File: config.mk
export PLATFORM = ihp-sg13g2
export DESIGN_NAME = brief_desc_packer
export DESIGN_NICKNAME = d
export VERILOG_FILES = /design/src/rtl/brief_pkg.sv /design/src/rtl/brief_desc_outreg.sv /design/src/rtl/brief_desc_packer.sv
export SDC_FILE = /design/constraint.sdc
export NUM_CORES = 1
export LEC_CHECK = 0
export ABC_CLOCK_PERIOD_IN_PS = 1600
export BUFFER_PORTS_ARGS = -buffer_cell sg13g2_buf_2
export CELL_PAD_IN_SITES_DETAIL_PLACEMENT = 0
export CELL_PAD_IN_SITES_GLOBAL_PLACEMENT = 1
export CORE_MARGIN = 20
export CORE_UTILIZATION = 40
export CTS_CLUSTER_SIZE = 4
export DETAILED_ROUTE_END_ITERATION = 7
export PLACE_DENSITY = 0.73
export SYNTH_ARGS = -nofsm -noshare
export SYNTH_HDL_FRONTEND = slang
export SYNTH_SLANG_ARGS = --single-unit
File: constraint.sdc
create_clock -name clk -period 1.6 [get_ports clk]
set_input_delay 0.16 -clock clk [delete_from_list [all_inputs] [get_ports clk]]
set_output_delay 0.16 -clock clk [all_outputs]
set_load 0.01 [all_outputs]
File: src/rtl/brief_pkg.sv
// Shared definitions for the BRIEF descriptor packer.
//
// Contents:
//   DESC_BITS_DEF / ID_W_DEF : default descriptor and keypoint-ID widths
//   desc_t                   : descriptor vector at the default width
//   asm_state_e              : assembly FSM states (FILL, HOLD)
//   popcount8                : number of ones in one test-result byte
package brief_pkg;

  localparam int DESC_BITS_DEF = 256;
  localparam int ID_W_DEF      = 16;

  typedef logic [DESC_BITS_DEF-1:0] desc_t;

  typedef enum logic {
    FILL = 1'b0,
    HOLD = 1'b1
  } asm_state_e;

  // Ones count of a single byte; the packer adds one of these per beat
  // so the descriptor weight never needs a full-width adder tree.
  function automatic logic [3:0] popcount8(input logic [7:0] b);
    logic [3:0] c;
    c = '0;
    for (int i = 0; i < 8; i++) begin
      c = c + {3'b000, b[i]};
    end
    return c;
  endfunction

endpackage

File: src/rtl/brief_desc_outreg.sv
// Output holding register for completed descriptors.
//
// Holds one descriptor and its keypoint ID (and weight when the
// DESC_WEIGHT_EN macro is defined) and presents it on a valid/ready pair.
//
// Ports:
//   clk, rst_n  : clock, synchronous active-low reset
//   load_i      : capture data_i/id_i(/weight_i) this cycle
//   data_i/id_i : descriptor and keypoint ID to capture
//   weight_i    : descriptor popcount (DESC_WEIGHT_EN only)
//   ready_i     : consumer takes the held descriptor
//   valid_o     : a descriptor is held
//   data_o/id_o : held descriptor and keypoint ID
//   weight_o    : held popcount (DESC_WEIGHT_EN only)
//   free_o      : register can accept a load this cycle
module brief_desc_outreg #(
  parameter int DW = 256,
  parameter int IW = 16
`ifdef DESC_WEIGHT_EN
  ,
  parameter int WW = 9
`endif
) (
  input  logic          clk,
  input  logic          rst_n,
  input  logic          load_i,
  input  logic [DW-1:0] data_i,
  input  logic [IW-1:0] id_i,
`ifdef DESC_WEIGHT_EN
  input  logic [WW-1:0] weight_i,
  output logic [WW-1:0] weight_o,
`endif
  input  logic          ready_i,
  output logic          valid_o,
  output logic [DW-1:0] data_o,
  output logic [IW-1:0] id_o,
  output logic          free_o
);

  logic          valid_q;
  logic [DW-1:0] data_q;
  logic [IW-1:0] id_q;
`ifdef DESC_WEIGHT_EN
  logic [WW-1:0] weight_q;
`endif

  // A held descriptor is being drained this cycle, or nothing is held,
  // so a new one may be loaded on the same edge.
  assign free_o  = !valid_q || ready_i;
  assign valid_o = valid_q;
  assign data_o  = data_q;
  assign id_o    = id_q;
`ifdef DESC_WEIGHT_EN
  assign weight_o = weight_q;
`endif

  // Payload only changes on a load, which the top issues only when the
  // register is free, so it stays stable while stalled.
  always_ff @(posedge clk) begin
    if (!rst_n) begin
      valid_q  <= 1'b0;
      data_q   <= '0;
      id_q     <= '0;
`ifdef DESC_WEIGHT_EN
      weight_q <= '0;
`endif
    end else begin
      if (load_i) begin
        valid_q  <= 1'b1;
        data_q   <= data_i;
        id_q     <= id_i;
`ifdef DESC_WEIGHT_EN
        weight_q <= weight_i;
`endif
      end else if (ready_i) begin
        valid_q <= 1'b0;
      end
    end
  end

endmodule

File: src/rtl/brief_desc_packer.sv
// Packs 8-bit BRIEF test-result beats into a DESC_BITS-wide descriptor
// tagged with a keypoint ID, double-buffered behind an output register.
//
// Optional feature macro: DESC_WEIGHT_EN adds a running popcount and the
// desc_weight output.
//
// Ports:
//   clk, rst_n            : clock, synchronous active-low reset
//   in_valid/in_ready     : byte handshake; in_bits bit 7 is the first test
//   in_kp_id              : keypoint ID, sampled on beat 0
//   in_abort              : drop the partial descriptor (FILL only)
//   desc_valid/desc_ready : descriptor handshake
//   desc_data, desc_kp_id : descriptor and its keypoint ID
//   desc_weight           : popcount of desc_data (DESC_WEIGHT_EN only)
module brief_desc_packer
  import brief_pkg::*;
#(
  parameter int DESC_BITS = DESC_BITS_DEF,
  parameter int ID_W      = ID_W_DEF
) (
  input  logic                         clk,
  input  logic                         rst_n,
  input  logic                         in_valid,
  output logic                         in_ready,
  input  logic [7:0]                   in_bits,
  input  logic [ID_W-1:0]              in_kp_id,
  input  logic                         in_abort,
  output logic                         desc_valid,
  input  logic                         desc_ready,
  output logic [DESC_BITS-1:0]         desc_data,
  output logic [ID_W-1:0]              desc_kp_id
`ifdef DESC_WEIGHT_EN
  ,
  output logic [$clog2(DESC_BITS+1)-1:0] desc_weight
`endif
);

  localparam int BEATS = DESC_BITS / 8;
  localparam int CNT_W = (BEATS > 1) ? $clog2(BEATS) : 1;
  localparam int IDX_W = $clog2(DESC_BITS);
  localparam logic [CNT_W-1:0] LAST_BEAT = CNT_W'(BEATS - 1);
`ifdef DESC_WEIGHT_EN
  localparam int WGT_W = $clog2(DESC_BITS + 1);
`endif

  asm_state_e           state_q;
  logic [CNT_W-1:0]     beatCnt_q, beatCnt_d;
  logic [DESC_BITS-1:0] asm_q, asm_d;
  logic [ID_W-1:0]      asmId_q, asmId_d;
`ifdef DESC_WEIGHT_EN
  logic [WGT_W-1:0]     weight_q, weight_d;
`endif
  logic [IDX_W-1:0]     sliceLsb;
  logic                 accept, lastBeat, outFree, transfer;

  assign in_ready = (state_q == FILL);
  assign accept   = in_valid && (state_q == FILL) && !in_abort;
  assign lastBeat = accept && (beatCnt_q == LAST_BEAT);
  assign transfer = (lastBeat || (state_q == HOLD)) && outFree;

  // Beat k occupies asm[DESC_BITS-1-8k -: 8], i.e. its LSB sits at
  // DESC_BITS-8-8k, so the first test of the descriptor becomes the MSB.
  assign sliceLsb = IDX_W'(DESC_BITS - 8) - IDX_W'({beatCnt_q, 3'b000});

  // Next assembly contents. asm_d already includes the beat accepted
  // this cycle, so a completing descriptor can go straight to the output
  // register on the same edge. In HOLD nothing changes and asm_d is the
  // completed descriptor awaiting transfer.
  always_comb begin
    beatCnt_d = beatCnt_q;
    asm_d     = asm_q;
    asmId_d   = asmId_q;
`ifdef DESC_WEIGHT_EN
    weight_d  = weight_q;
`endif
    if (state_q == FILL) begin
      if (in_abort) begin
        beatCnt_d = '0;
        asm_d     = '0;
`ifdef DESC_WEIGHT_EN
        weight_d  = '0;
`endif
      end else if (accept) begin
        if (beatCnt_q == '0) begin
          asm_d    = '0;
          asmId_d  = in_kp_id;
`ifdef DESC_WEIGHT_EN
          weight_d = '0;
`endif
        end
        asm_d[sliceLsb +: 8] = in_bits;
`ifdef DESC_WEIGHT_EN
        weight_d = weight_d + WGT_W'(popcount8(in_bits));
`endif
        beatCnt_d = lastBeat ? '0 : beatCnt_q + 1'b1;
      end
    end
  end

  // Assembly state machine and accumulators. A completed descriptor that
  // cannot move into a busy output register parks in HOLD, which closes
  // in_ready until the output register frees up.
  always_ff @(posedge clk) begin
    if (!rst_n) begin
      state_q   <= FILL;
      beatCnt_q <= '0;
      asm_q     <= '0;
      asmId_q   <= '0;
`ifdef DESC_WEIGHT_EN
      weight_q  <= '0;
`endif
    end else begin
      beatCnt_q <= beatCnt_d;
      asm_q     <= asm_d;
      asmId_q   <= asmId_d;
`ifdef DESC_WEIGHT_EN
      weight_q  <= weight_d;
`endif
      case (state_q)
        FILL:    if (lastBeat && !outFree) state_q <= HOLD;
        HOLD:    if (outFree) state_q <= FILL;
        default: state_q <= FILL;
      endcase
    end
  end

  brief_desc_outreg #(
    .DW(DESC_BITS),
    .IW(ID_W)
`ifdef DESC_WEIGHT_EN
    ,
    .WW(WGT_W)
`endif
  ) u_outreg (
    .clk      (clk),
    .rst_n    (rst_n),
    .load_i   (transfer),
    .data_i   (asm_d),
    .id_i     (asmId_d),
`ifdef DESC_WEIGHT_EN
    .weight_i (weight_d),
    .weight_o (desc_weight),
`endif
    .ready_i  (desc_ready),
    .valid_o  (desc_valid),
    .data_o   (desc_data),
    .id_o     (desc_kp_id),
    .free_o   (outFree)
  );

endmodule

* Yosys cells after proc, flatten, opt, wreduce, memory -nomap -nowiden *
Cells that the tools add are included.

storage, ports and cells
  register bits = 551
  input bits = 29
  output and inout port bits = 274
  logic and storage cells = 48

cells by class
  add/subtract/negate cells = 3
  equality and inequality tests = 1
  shift operators = 2
  multiplexer cells = 20
  bitwise operators = 1
  reduce and logical (&&, ||, !) cells = 14

operators with widths
  kind                                                                      count
  256-bit two-way mux                                                       7
  256-bit bitwise mux                                                       1
  8-bit by 10-bit variable shift with 256-bit output, first input constant  1
  8-bit by 10-bit variable part select with 256-bit output                  1
  16-bit two-way mux                                                        4
  5-bit two-way mux                                                         3
  8-bit negation with 10-bit output                                         1
  8-bit subtractor, first input constant                                    1
  5-bit by 1-bit adder with 5-bit output, second input constant             1
  5-bit equality test, second input constant                                1
  1-bit logical AND                                                         5
  5-bit logical NOT                                                         1
  1-bit two-way mux                                                         4
  2-bit nonzero test                                                        2
  1-bit logical NOT                                                         3
  1-bit logical OR                                                          2
  1-bit case mux with 2 select lines                                        1
  2-bit AND reduction                                                       1
  1-bit inverter                                                            1

* Depth between registers and ports, before layout *
Gate-level depths: netlist of the first run.

  depth after elaboration = 10
  gate-level depth with buffers = 10
  mapped depth without buffers = 5

* Cells and area by module *
Synthesis of the first run repeated with hierarchy kept, for this count alone.

second synthesis, totals
  cells, all modules = 3363
  area, all modules = 54411.8 sq um

by module, submodules not included
  module             times used  cells an instance  area an instance (sq um)  sequential area each (sq um)
  brief_desc_packer  1           2178               31895.1                   13618.9
  brief_desc_outreg  1           1185               22516.7                   13373.9

* Least setup slack after synthesis of the first run *
No wires, ideal clock.

  path type = register to register
  start point = register state_q
  end point = register asm_q[167]
  setup time = 127 ps
  data arrival time = 1076 ps
  required time = 1473 ps
  path slack = 397 ps
  cell stages (with the launch flop) = 11
  path buffers = 5
  period minus slack after synthesis = 1203 ps
  path through = dfrbpq_1 -> buf_16 -> nand2b_1 -> buf_4 -> buf_8 -> or2_1 -> buf_4 -> nor4_1 -> buf_2 -> nand2_1 -> o21ai_1

on the way
  longest elaborated chain between the ends = 6

ends and longest elaborated chain
  what                             line                      RTL
  start: declaration               brief_desc_packer.sv:46   asm_state_e state_q;
  start signal: assignment         brief_desc_packer.sv:105  state_q <= FILL;
  start signal: assignment         brief_desc_packer.sv:120  FILL: if (lastBeat && !outFree) state_q <= HOLD;
  start signal: assignment         brief_desc_packer.sv:121  HOLD: if (outFree) state_q <= FILL;
  1-bit inverter (no source line)  -
  1-bit logical AND (2 in a row)   brief_desc_packer.sv:57   assign accept = in_valid && (state_q == FILL) && !in_abort;
  256-bit two-way mux              brief_desc_packer.sv:83   end else if (accept) begin
  256-bit two-way mux              brief_desc_packer.sv:77   if (in_abort) begin
  256-bit two-way mux *            brief_desc_packer.sv:76   if (state_q == FILL) begin
  end signal: assignment           brief_desc_packer.sv:114  asm_q <= asm_d;
  end: declaration                 brief_desc_packer.sv:48   logic [DESC_BITS-1:0] asm_q, asm_d;

Every way passes the cells marked *; elsewhere a longest branch is shown, timed or not.
A chain may end at the register's enable or synchronous reset.

* Worst setup path in the final report of the first run *
  start point = register beatCnt_q[0]
  end point = register u_outreg.data_q[231] (netlist: u_outreg.data_o[231])

on the way
  longest elaborated chain between the ends = 9
  elaborated cells on any way between the ends = 17
  those cells by class = add/sub: 2; eq/ne: 1; shift: 2; mux: 8; reduce/logical: 4

ends and longest elaborated chain
  what                                                                       line                      RTL
  start: declaration                                                         brief_desc_packer.sv:47   logic [CNT_W-1:0] beatCnt_q, beatCnt_d;
  start signal: assignment                                                   brief_desc_packer.sv:113  beatCnt_q <= beatCnt_d;
  branches (longest 9 deep; another with 8-bit negation with 10-bit output)  -
  end signal: assignment                                                     brief_desc_outreg.sv:70   data_q <= data_i;
  end: declaration                                                           brief_desc_outreg.sv:41   logic [DW-1:0] data_q;

Several ways; the timed one is not identified. The select of a mux whose other input is x is not followed.

==> summary.md, run 1 <==
| Metric | Value |
|---|---|
| FMAX | 635 MHz |
| Clock Tree Buf Depth | 4 |
| Place WS | -0.0497 ns |
| Critical Path End Type | flop |
| Remaining DRCs | 0 |
| Minimum clock period | 1.58 ns |
| Logic pwr share | 0.022 |
| Clock Sinks | 551 |
| Violations in the final reports | fanout limit |
| Worst hold path type | in2reg |
| CTS tree | built |
| Top_reg_cell synth | dfrbpq_1 |
| HPWL after detailed placement | 91000 µm |
| Top delay family on crit path | simple AND/OR/NAND/NOR gates |
| Max Slew Vio Count | 0 |
| Fin crit share | 0.985 |
| Root Buffer | buf_16 |
| Worst Min Path Start | in_bits[7] |
| Gr usage total | 0.103 |
| Number of antenna violations at the first check in global routing | 1 |
| Top cell type by total area after synthesis | dfrbpq_1 |
| Number of diodes | 0 |
| Slowest CP cell | a22oi_1 |
| Hold Fails Final Rpt | 0 |
| Worst path arrival time | 1.84 ns |
| First-pass GRT wire length | 175000 µm |
| I/O Pins | 303 |
| Switching share of power | 0.158 |
| Outcome | finished with violations |
| Relative slew slack | 0.834 |
| Most frequent cell after synthesis | dfrbpq_1 |
| Net Sw Power | 6.90 mW |
| Clock network power share | 0.549 |
| Buf+Inv Stages, Crit Path | 3 |
| CTS H-Tree Depth | 5 |
| Worst-skew pair later-pin latency | 0.41 ns |
| FILL cells | 6228 |
| Routed WL per cell | 31.1 µm |
| Worst setup SP type | flop |
| Antenna Nets Post-Route | 0 |
| Sequential share of power | 0.428 |
| Num rows | 89 |
| Sequential fraction of the synthesis area | 0.576 |
| Flip-flop and latch area | 0.0270 mm² |
| Cell Chain, Critical Path | buf_8 > buf_1 > nand3b_1 > nor4_2 > buf_2 > nor3_2 > a22oi_1 > a21oi_1 |
| FF-to-FF End | u_outreg.data_o[231]$_SDFFE_PN0P_ |
| CP Max Fanout | 8 |
| Global route total overflow | 0 |
| Final wirelength | 118000 µm |
| Synth cell count leaders | 551 x dfrbpq_1, 343 x nand2_1, 287 x o21ai_1 |
| Port Buf Inserts | 302 |
| Max incr delay on CP | 0.24 ns |
| Lkg Pwr | 3720 nW |
| Hold Path Sink | asm_q[111]$_SDFF_PN0_ |
| Flops & latches, synth | 551 |
| Num CTS Buffers | 187 |
| Cell count after synthesis | 2589 |
| Routed vias/inst | 5.76 |
| Top-area cell type share of the netlist area | 0.576 |
| Starting Density | 0.407 |
| Final Skew | 0.0146 ns |
| Drt pass-1 iters | 5 |
| Iteration-0 DRC count of the detailed router | 1001 |
| Largest net degree at the start of global routing | 17 |
| Layout cell share with drive strength beyond 1 | 0.186 |
| Max_cap viols | 0 |
| WHS | 0.0640 ns |
| Min setup slack post-route | 0.0242 ns |
| Internal Power | 36.8 mW |
| Chip height | 382 µm |
| Hold depth | 3 |
| Distinct cells, synth | 38 |
| Tap cells | 0 |
| Die width | 382 µm |
| Clock transition at the registers of the reported paths | 0.02 ns |
| Vias in the first global route | 22.8k |
| VDD IR max | 13.7 mV |
| Power density cells | 695 mW/mm² |
| Gpl congestion | 0.535 |
| # setup viols final | 0 |
| Worst r2r src | beatCnt_q[0]$_SDFFE_PN0P_ |
| Area grow syn2layout | 34.3% |
| Netlist Area Pre-Place | 0.0468 mm² |
| Syn avg cell area | 18.1 µm² |
| R2R setup slack | 0.02 ns |
| CP Data Required Time | 1.86 ns |
| Max-fanout violation count | 1 |
| Nets | 3822 |
| Setup CP Type | reg2reg |
| Worst Reg-to-Reg Cells | 8 |
| DIE AREA | 0.146 mm² |
| Warnings from Yosys | 1 |
| Routed via count | 21.9k |
| Worst slew pin tran | 0.417 ns |
| CORE AREA | 0.115 mm² |
| Multi-input logic area | 0.0154 mm² |
| Dominant cells by area after synthesis | dfrbpq_1 58%, o21ai_1 5.6%, nand2_1 5.3%, a21oi_1 5.2%, a22oi_1 4.2% |
[cell usage in the layout (no fill, tap or decap), types with 6 or more instances in the layout]
cell type,count
a21oi_1,267
a221oi_1,18
nand3b_1,10
a21o_1,43
nand2b_1,25
nand2_1,341
o21ai_1,287
or2_1,9
buf_16,197
nand2_2,6
nor2_2,8
nor4_1,15
a21oi_2,6
nor3_1,33
buf_8,37
and2_1,50
nor2_1,195
buf_1,286
a22oi_1,180
nand3_1,103
inv_1,65
nor2b_1,11
dfrbpq_1,548
buf_4,23
buf_2,397
tiehi,551
nor4_2,11
nand4_1,6
nor3_2,13
mux2_1,18
dlygate4sd3_1,17
[sequential cells by signal, indices dropped and copies added (netlist names)]
name,flops
asmId_q,16
asm_q,256
beatCnt_q,5
state_q,1
u_outreg.data_o,256
u_outreg.id_o,16
u_outreg.valid_o,1
[cell families after synthesis]
group,share of synthesized area
other,0.000155
xor gates and xnor gates,0.00124
and+or+nand+nor,0.151
DFF,0.576
buffers and inverters,0.0961
AOI/OAI and AO/OA,0.168
muxes,0.00697
[tightest hold or removal path, delay by kind of cell]
kind,cells,cell delay [ns]
AO/OA/AOI/OAI,1,0.05
buffers and inverters,1,0.14
AND/OR/NAND/NOR,1,0.06
[timing repair]
item	4_1_cts	5_1_grt
pin swaps	0	11
setup buffers	1	16
gates resized for setup	7	39
hold buffers	14	3
setup endpoints to repair	49	274
endpoints found under the hold margin	14	3
[stage by stage]
stage | TNS [ns] | power (mW) | utilization | instance area [µm²] | cells
2_1_floorplan | 0 | 19.5 | - | 50800 | 3139
3_3_place_gp | -0.748 | 19.8 | 0.464 | 53300 | 3569
3_5_place_dp | -1.02 | 19.8 | 0.464 | 53300 | 3570
4_1_cts | -0.00262 | 43.8 | 0.544 | 62600 | 3783
5_1_grt | -0.0231 | 44.7 | 0.547 | 62900 | 3802
6_report | 0 | 43.7 | 0.547 | 62900 | 3802
[layer usage]
metal | GRT usage | routed length (µm) | share of wire
Metal2 | 0.252 | 61600 | 0.52
Metal3 | 0.167 | 52300 | 0.44
Metal4 | 0.00357 | 4270 | 0.036
Metal5 | 0 | 106 | 0.00090
[worst max-delay path by stage]
stage	start	depth (start not counted)	to	slack, ns
3_5_place_dp	in_valid	9	u_outreg.data_o[130]$_SDFFE_PN0P_	-0.05
3_3_place_gp	beatCnt_q[1]$_SDFFE_PN0P_	6	u_outreg.data_o[7]$_SDFFE_PN0P_	-0.06
4_1_cts	beatCnt_q[1]$_SDFFE_PN0P_	8	u_outreg.data_o[228]$_SDFFE_PN0P_	-0.003
2_1_floorplan	state_q$_SDFF_PN0_	10	asm_q[167]$_SDFF_PN0_	0.40
6_report	beatCnt_q[0]$_SDFFE_PN0P_	8	u_outreg.data_o[231]$_SDFFE_PN0P_	0.02
5_1_grt	beatCnt_q[0]$_SDFFE_PN0P_	8	u_outreg.data_o[231]$_SDFFE_PN0P_	-0.02
[cell type report]
cell class | instances | area share
flip-flops and latches | 551 | 0.429
multi-input cells | 1676 | 0.245
clock buffers | 197 | 0.142
repair buffers | 760 | 0.114
tie cells | 551 | 0.0636
inverters | 66 | 0.00577
clock inverters | 1 | 0.0000865
[power by group through the flow]
stage	Sequential [mW]	Combinational [mW]	Clock, mW
floorplan	18.9	0.607	0
CTS	18.7	0.937	24.1
global placement	18.9	0.898	0
finish	18.7	0.975	24.0
global route	18.7	1.08	24.8
detailed placement	18.9	0.904	0
No activity file was read; power rests on OpenSTA's default activity.
==> inputs of run 2 (changes only) <==
--- a/config.mk
+++ b/config.mk
@@ -11,6 +11,7 @@
 export CELL_PAD_IN_SITES_GLOBAL_PLACEMENT = 1
 export CORE_MARGIN = 20
 export CORE_UTILIZATION = 40
+export CTS_BUF_LIST = sg13g2_buf_4 sg13g2_buf_8
 export CTS_CLUSTER_SIZE = 4
 export DETAILED_ROUTE_END_ITERATION = 7
 export PLACE_DENSITY = 0.73
==> run 2 against run 1 <==
Compared with the run above:
- the run still ends with fanout limit unresolved
- register-to-register slack better by 0.04 ns
- clock-buffer cell count unchanged
- worst hold slack lost 0.0094 ns
- first-iteration DRC count decreased by 2.7%
- non-clock buffer count down 1
- largest cell class unchanged
==> summary.md, run 2 (same netlist as run 1, synthesis figures left out) <==
| Metric | Value |
|---|---|
| Clock transition at the registers of the reported paths | 0.03 ns (was 0.02 ns) |
| Worst setup SP type | flop (unchanged) |
| Chip height | 382 µm (unchanged) |
| CTS H-Tree Depth | 5 (unchanged) |
| FMAX | 651 MHz (was 635 MHz) |
| Final wirelength | 117000 µm (was 118000 µm) |
| Remaining DRCs | 0 (unchanged) |
| Max_cap viols | 0 (unchanged) |
| Setup CP Type | reg2reg (unchanged) |
| Hold depth | 3 (unchanged) |
| Relative slew slack | 0.837 (was 0.834) |
| First-pass GRT wire length | 173000 µm (was 175000 µm) |
| Fin area | 0.0586 mm² (was 0.0629 mm²) |
| CP Max Fanout | 8 (unchanged) |
| Number of antenna violations at the first check in global routing | 1 (unchanged) |
| Port Buf Inserts | 302 (unchanged) |
| Max Slew Vio Count | 0 (unchanged) |
| Routed WL per cell | 30.7 µm (was 31.1 µm) |
| CP Data Required Time | 1.91 ns (was 1.86 ns) |
| Fin crit share | 0.960 (was 0.985) |
| Placed Area | 0.0533 mm² (unchanged) |
| DIE AREA | 0.146 mm² (unchanged) |
| Gpl congestion | 0.535 (unchanged) |
| Metal3 wire len | 52000 µm (was 52300 µm) |
| Layout cell share with drive strength beyond 1 | 0.187 (was 0.186) |
| HPWL after detailed placement | 91000 µm (unchanged) |
| Vias in the first global route | 22.7k (was 22.8k) |
| # setup viols final | 0 (unchanged) |
| Worst-skew pair later-pin latency | 0.45 ns (was 0.41 ns) |
| Number of diodes | 0 (unchanged) |
| Num rows | 89 (unchanged) |
| VDD IR max | 14.2 mV (was 13.7 mV) |
| Clock Tree Buf Depth | 4 (unchanged) |
| Minimum clock period | 1.54 ns (was 1.58 ns) |
| CORE AREA | 0.115 mm² (unchanged) |
| Global route total overflow | 0 (unchanged) |
| Largest net degree at the start of global routing | 17 (unchanged) |
| Routed via count | 21.9k (about the same) |
| Worst path arrival time | 1.84 ns (about the same) |
| Metal4 Wirelength | 3940 µm (was 4270 µm) |
| Root Buffer | buf_8 (was buf_16) |
| Max-fanout violation count | 1 (unchanged) |
| Nets | 3821 (was 3822) |
| Drt pass-1 iters | 5 (unchanged) |
| Final Skew | 0.0245 ns (was 0.0146 ns) |
| Commonest non-fill, non-tap cell in the layout | tiehi (unchanged) |
| Worst Reg-to-Reg Cells | 8 (unchanged) |
| Tap cells | 0 (unchanged) |
| Placed instance count | 3570 (unchanged) |
| Metal2 Routed Length | 60600 µm (was 61600 µm) |
| Violations in the final reports | fanout limit (unchanged) |
| Area grow syn2layout | 25.2% (was 34.3%) |
| CTS tree | built (unchanged) |
| Antenna Nets Post-Route | 0 (unchanged) |
| Worst hold path type | in2reg (unchanged) |
| Routed vias/inst | 5.76 (about the same) |
| Lkg Pwr | 3840 nW (was 3720 nW) |
| Final Instance Count excl. Fillers | 3801 (was 3802) |
| Num CTS Buffers | 187 (unchanged) |
| Die width | 382 µm (unchanged) |
| Hold Fails Final Rpt | 0 (unchanged) |
| Outcome | finished with violations (unchanged) |
| Commonest non-fill, non-tap cells in the layout | 551 x tiehi, 548 x dfrbpq_1, 397 x buf_2 (unchanged) |
| I/O Pins | 303 (unchanged) |
| Critical Path End Type | flop (unchanged) |
| Gr usage total | 0.102 (was 0.103) |
| Power density cells | 569 mW/mm² (was 695 mW/mm²) |
| Clock Sinks | 551 (unchanged) |
| Starting Density | 0.407 (unchanged) |
| Worst slew pin tran | 0.408 ns (was 0.417 ns) |
| Iteration-0 DRC count of the detailed router | 974 (was 1001) |
| Final core occ | 0.510 (was 0.547) |
[run 2: report_power, final]
group          switching, mW  total (mW)  internal [mW]
logic                  0.718       0.970          0.252
clock network           4.66        13.7           9.01
registers            0.00544        18.7           18.7
[run 2: timing repair]
action | 4_1_cts | 5_1_grt
endpoints found under the hold margin | 36 | 0
pin swaps | 1 | 8
setup buffers | 1 | 12
setup endpoints to repair | 39 | 320
gates cloned | 0 | 0
hold buffers | 20 | 0
gates resized for setup | 6 | 37
[run 2: worst max-delay path, cell delays in order, from the launching register on]
cell and delay (ns):
dfrbpq_2 0.23, buf_1 0.11, or2_1 0.19, buf_2 0.14, or4_1 0.29, buf_1 0.18, a22oi_1 0.12, nand2b_1 0.09
o21ai_1 0.05
[run 2: final cells by class]
cell class	instances	area (µm²)
sequential	551	27000
inverter	66	363
fill	6599	56300
clock buffer	197	4650
timing repair buffer	759	7170
multi-input combinational	1676	15500
tie	551	4000
clock inverter	1	5.44
[run 2: final timing paths]
path | startpoint | endpoint | slack, ns
worst min-delay path | in_bits[1] | asm_q[41]$_SDFF_PN0_ | 0.05
worst max register to register | beatCnt_q[4]$_SDFFE_PN0P_ | u_outreg.data_o[153]$_SDFFE_PN0P_ | 0.06
worst max-delay path | beatCnt_q[4]$_SDFFE_PN0P_ | u_outreg.data_o[153]$_SDFFE_PN0P_ | 0.06
worst min register to register | asm_q[63]$_SDFF_PN0_ | u_outreg.data_o[63]$_SDFFE_PN0P_ | 0.28
[run 2: per-layer routing]
metal   vias to the layer above  global-route usage  share of wire
Metal4                       20             0.00208          0.034
Metal2                    10045               0.249           0.52
Metal1                    11240                   -              -
Metal5                        -                   0         0.0010
Metal3                      598               0.166           0.45
[run 2: through the flow]
step	hold slack [ns]	setup WS (ns)	total power, mW	TNS, ns
floorplan	0.263	0.397	19.5	0
global placement	0.275	-0.0595	19.8	-0.748
detailed placement	0.270	-0.0497	19.8	-1.02
CTS	0.00422	-0.0136	33.4	-0.0170
finish	0.0546	0.0642	33.3	0
global route	0.00268	-0.00774	34.2	-0.0143
==> inputs of run 3 (changes only) <==
--- a/config.mk
+++ b/config.mk
@@ -7,14 +7,12 @@
 export LEC_CHECK = 0
 export ABC_CLOCK_PERIOD_IN_PS = 1600
 export BUFFER_PORTS_ARGS = -buffer_cell sg13g2_buf_2
-export CELL_PAD_IN_SITES_DETAIL_PLACEMENT = 0
-export CELL_PAD_IN_SITES_GLOBAL_PLACEMENT = 1
 export CORE_MARGIN = 20
-export CORE_UTILIZATION = 40
+export CORE_UTILIZATION = 59
 export CTS_BUF_LIST = sg13g2_buf_4 sg13g2_buf_8
 export CTS_CLUSTER_SIZE = 4
 export DETAILED_ROUTE_END_ITERATION = 7
-export PLACE_DENSITY = 0.73
+export PLACE_DENSITY = 0.85
 export SYNTH_ARGS = -nofsm -noshare
 export SYNTH_HDL_FRONTEND = slang
 export SYNTH_SLANG_ARGS = --single-unit
==> run 3 against run 2 <==
Compared with the run above:
- the run still ends with fanout limit unresolved
- critical path depth fell by 1
- worst hold slack got worse by 0.0032 ns
- sequential power barely moved
- clock power barely moved
- clock skew fell by 0.0054 ns
- via count rose by 5.8%
- power fell by 0.47%
- cell count fell by 1.1%
- maximum frequency barely moved
- core utilization rose by 24 points
- clock-buffer cell count did not move
==> summary.md, run 3 (same netlist as run 1, synthesis figures left out) <==
| Metric | Value |
|---|---|
| Clock transition at the registers of the reported paths | 0.03 ns (about the same) |
| Clock Tree Buf Depth | 4 (unchanged) |
| Fin crit share | 0.959 (was 0.960) |
| I/O Pins | 303 (unchanged) |
| Remaining DRCs | 0 (unchanged) |
| Gr usage total | 0.139 (was 0.102) |
| Commonest non-fill, non-tap cell in the layout | tiehi (unchanged) |
| # setup viols final | 0 (unchanged) |
| DIE AREA | 0.104 mm² (was 0.146 mm²) |
| Power density cells | 573 mW/mm² (was 569 mW/mm²) |
| Placed instance count | 3548 (was 3570) |
| Drt pass-1 iters | 5 (unchanged) |
| Number of diodes | 0 (unchanged) |
| Outcome | finished with violations (unchanged) |
| Lkg Pwr | 1640 nW (was 3840 nW) |
| HPWL after detailed placement | 85700 µm (was 91000 µm) |
| Max_cap viols | 0 (unchanged) |
| Chip height | 322 µm (was 382 µm) |
| Routed vias/inst | 6.16 (was 5.76) |
| Die width | 322 µm (was 382 µm) |
| Nets | 3780 (was 3821) |
| Area grow syn2layout | 23.7% (was 25.2%) |
| FMAX | 651 MHz (about the same) |
| Minimum clock period | 1.54 ns (about the same) |
| Num rows | 73 (was 89) |
| Vias in the first global route | 22.8k (was 22.7k) |
| Worst path arrival time | 1.83 ns (was 1.84 ns) |
| Tap cells | 0 (unchanged) |
| Root Buffer | buf_8 (unchanged) |
| Unrepaired setup endpoints after global routing | false |
| Starting Density | 0.604 (was 0.407) |
| CP Data Required Time | 1.90 ns (was 1.91 ns) |
| Final Instance Count excl. Fillers | 3760 (was 3801) |
| Hold Fails Final Rpt | 0 (unchanged) |
| Final Skew | 0.0191 ns (was 0.0245 ns) |
| Flip-flop and latch area | 0.0270 mm² (about the same) |
| Clock Sinks | 551 (unchanged) |
| Antenna Nets Post-Route | 0 (unchanged) |
| CP Max Fanout | 8 (unchanged) |
| Final core occ | 0.746 (was 0.510) |
| Routed WL per cell | 30.1 µm (was 30.7 µm) |
| Iteration-0 DRC count of the detailed router | 1951 (was 974) |
| VDD IR max | 9.84 mV (was 14.2 mV) |
| CTS tree | built (unchanged) |
| Final wirelength | 113000 µm (was 117000 µm) |
| First-pass GRT wire length | 168000 µm (was 173000 µm) |
| Port Buf Inserts | 302 (unchanged) |
| Setup CP Type | reg2reg (unchanged) |
| Max Slew Vio Count | 0 (unchanged) |
| Commonest non-fill, non-tap cells in the layout | 551 x tiehi, 547 x dfrbpq_1, 390 x buf_2 (was 551 x tiehi, 548 x dfrbpq_1, 397 x buf_2) |
| Worst setup SP type | flop (unchanged) |
| Num CTS Buffers | 187 (unchanged) |
| CTS H-Tree Depth | 5 (unchanged) |
| Layout cell share with drive strength beyond 1 | 0.184 (was 0.187) |
| Global route total overflow | 0 (unchanged) |
| Relative slew slack | 0.759 (was 0.837) |
| Routed via count | 23.2k (was 21.9k) |
| Number of antenna violations at the first check in global routing | 0 (was 1) |
| Max-fanout violation count | 1 (unchanged) |
| Largest net degree at the start of global routing | 17 (unchanged) |
| Worst slew pin tran | 0.604 ns (was 0.408 ns) |
| Violations in the final reports | fanout limit (unchanged) |
| Worst-skew pair later-pin latency | 0.42 ns (was 0.45 ns) |
| Critical Path End Type | flop (unchanged) |
| Worst hold path type | in2reg (unchanged) |
| Gpl congestion | 0.556 (was 0.535) |
| FILL cells | 3181 (was 6599) |
| CORE AREA | 0.0776 mm² (was 0.115 mm²) |
| Multi-input logic area | 0.0155 mm² (about the same) |
run 3: cell count changes in the layout (fill, tap and decap cells not counted), moves of 2 or more:
cell	change
dlygate4sd3_1	-15
or2_2	+2
buf_2	-7
a21oi_2	+2
nor2_1	-2
buf_8	-18
a21oi_1	-2
or2_1	-2
nor2_2	+2
run 3: report_power, final:
group | switching, mW | internal (mW)
clock network | 4.54 | 9.01
logic | 0.708 | 0.217
registers | 0.00764 | 18.7
run 3: final cells by class:
type / count / area share
flip-flops and latches: 551 / 0.466
clock inverters: 1 / 0.0000940
inverters: 66 / 0.00626
repair buffers: 718 / 0.111
clock buffers: 197 / 0.0802
tie cells: 551 / 0.0690
multi-input cells: 1676 / 0.267
run 3: path summary, 6_finish.rpt:
path                                           startpoint                          endpoint  slack (ns)  cells past startpoint
worst max register to register  beatCnt_q[1]$_SDFFE_PN0P_             asm_q[158]$_SDFF_PN0_        0.06                      7
worst max-delay path            beatCnt_q[1]$_SDFFE_PN0P_             asm_q[158]$_SDFF_PN0_        0.06                      7
worst min-delay path                         in_kp_id[11]            asmId_q[11]$_SDFF_PN0_        0.05                      3
worst min register to register       asm_q[82]$_SDFF_PN0_  u_outreg.data_o[82]$_SDFFE_PN0P_        0.29                      2
run 3: per-stage QoR:
stage          total power, mW    TNS [ns]  area, µm²  setup WS (ns)  hold WS (ns)
2_1_floorplan             19.5           0      50800          0.397         0.263
3_3_place_gp              19.7           0      52900         0.0471         0.277
3_5_place_dp              19.7      -0.183      52900        -0.0375         0.284
4_1_cts                   33.1  -0.0000688      57600     -0.0000688      0.000603
5_1_grt                   33.9           0      57900        0.00856       0.00401
6_report                  33.2           0      57900         0.0650        0.0514
run 3: worst max-delay path, cell delays in order, from the launching register on:
cell      delay [ns]
dfrbpq_1        0.22
buf_2           0.15
buf_1           0.10
or2_2           0.21
or4_1           0.27
a21o_1          0.26
a22oi_1         0.16
nor2_1          0.05
run 3: what timing repair did:
action,CTS,global route
gates resized for setup,2,52
hold endpoints to repair,3,2
pin swaps,1,15
setup endpoints to repair,27,317
cloned,0,0
hold buffers,3,2
setup buffers,2,7
run 3: routing by layer:
layer	up-vias	wire length, µm	track usage
Metal5	-	347	0
Metal4	43	8180	0.00962
Metal3	1180	47800	0.210
Metal2	10802	56800	0.351
Metal1	11141	-	-
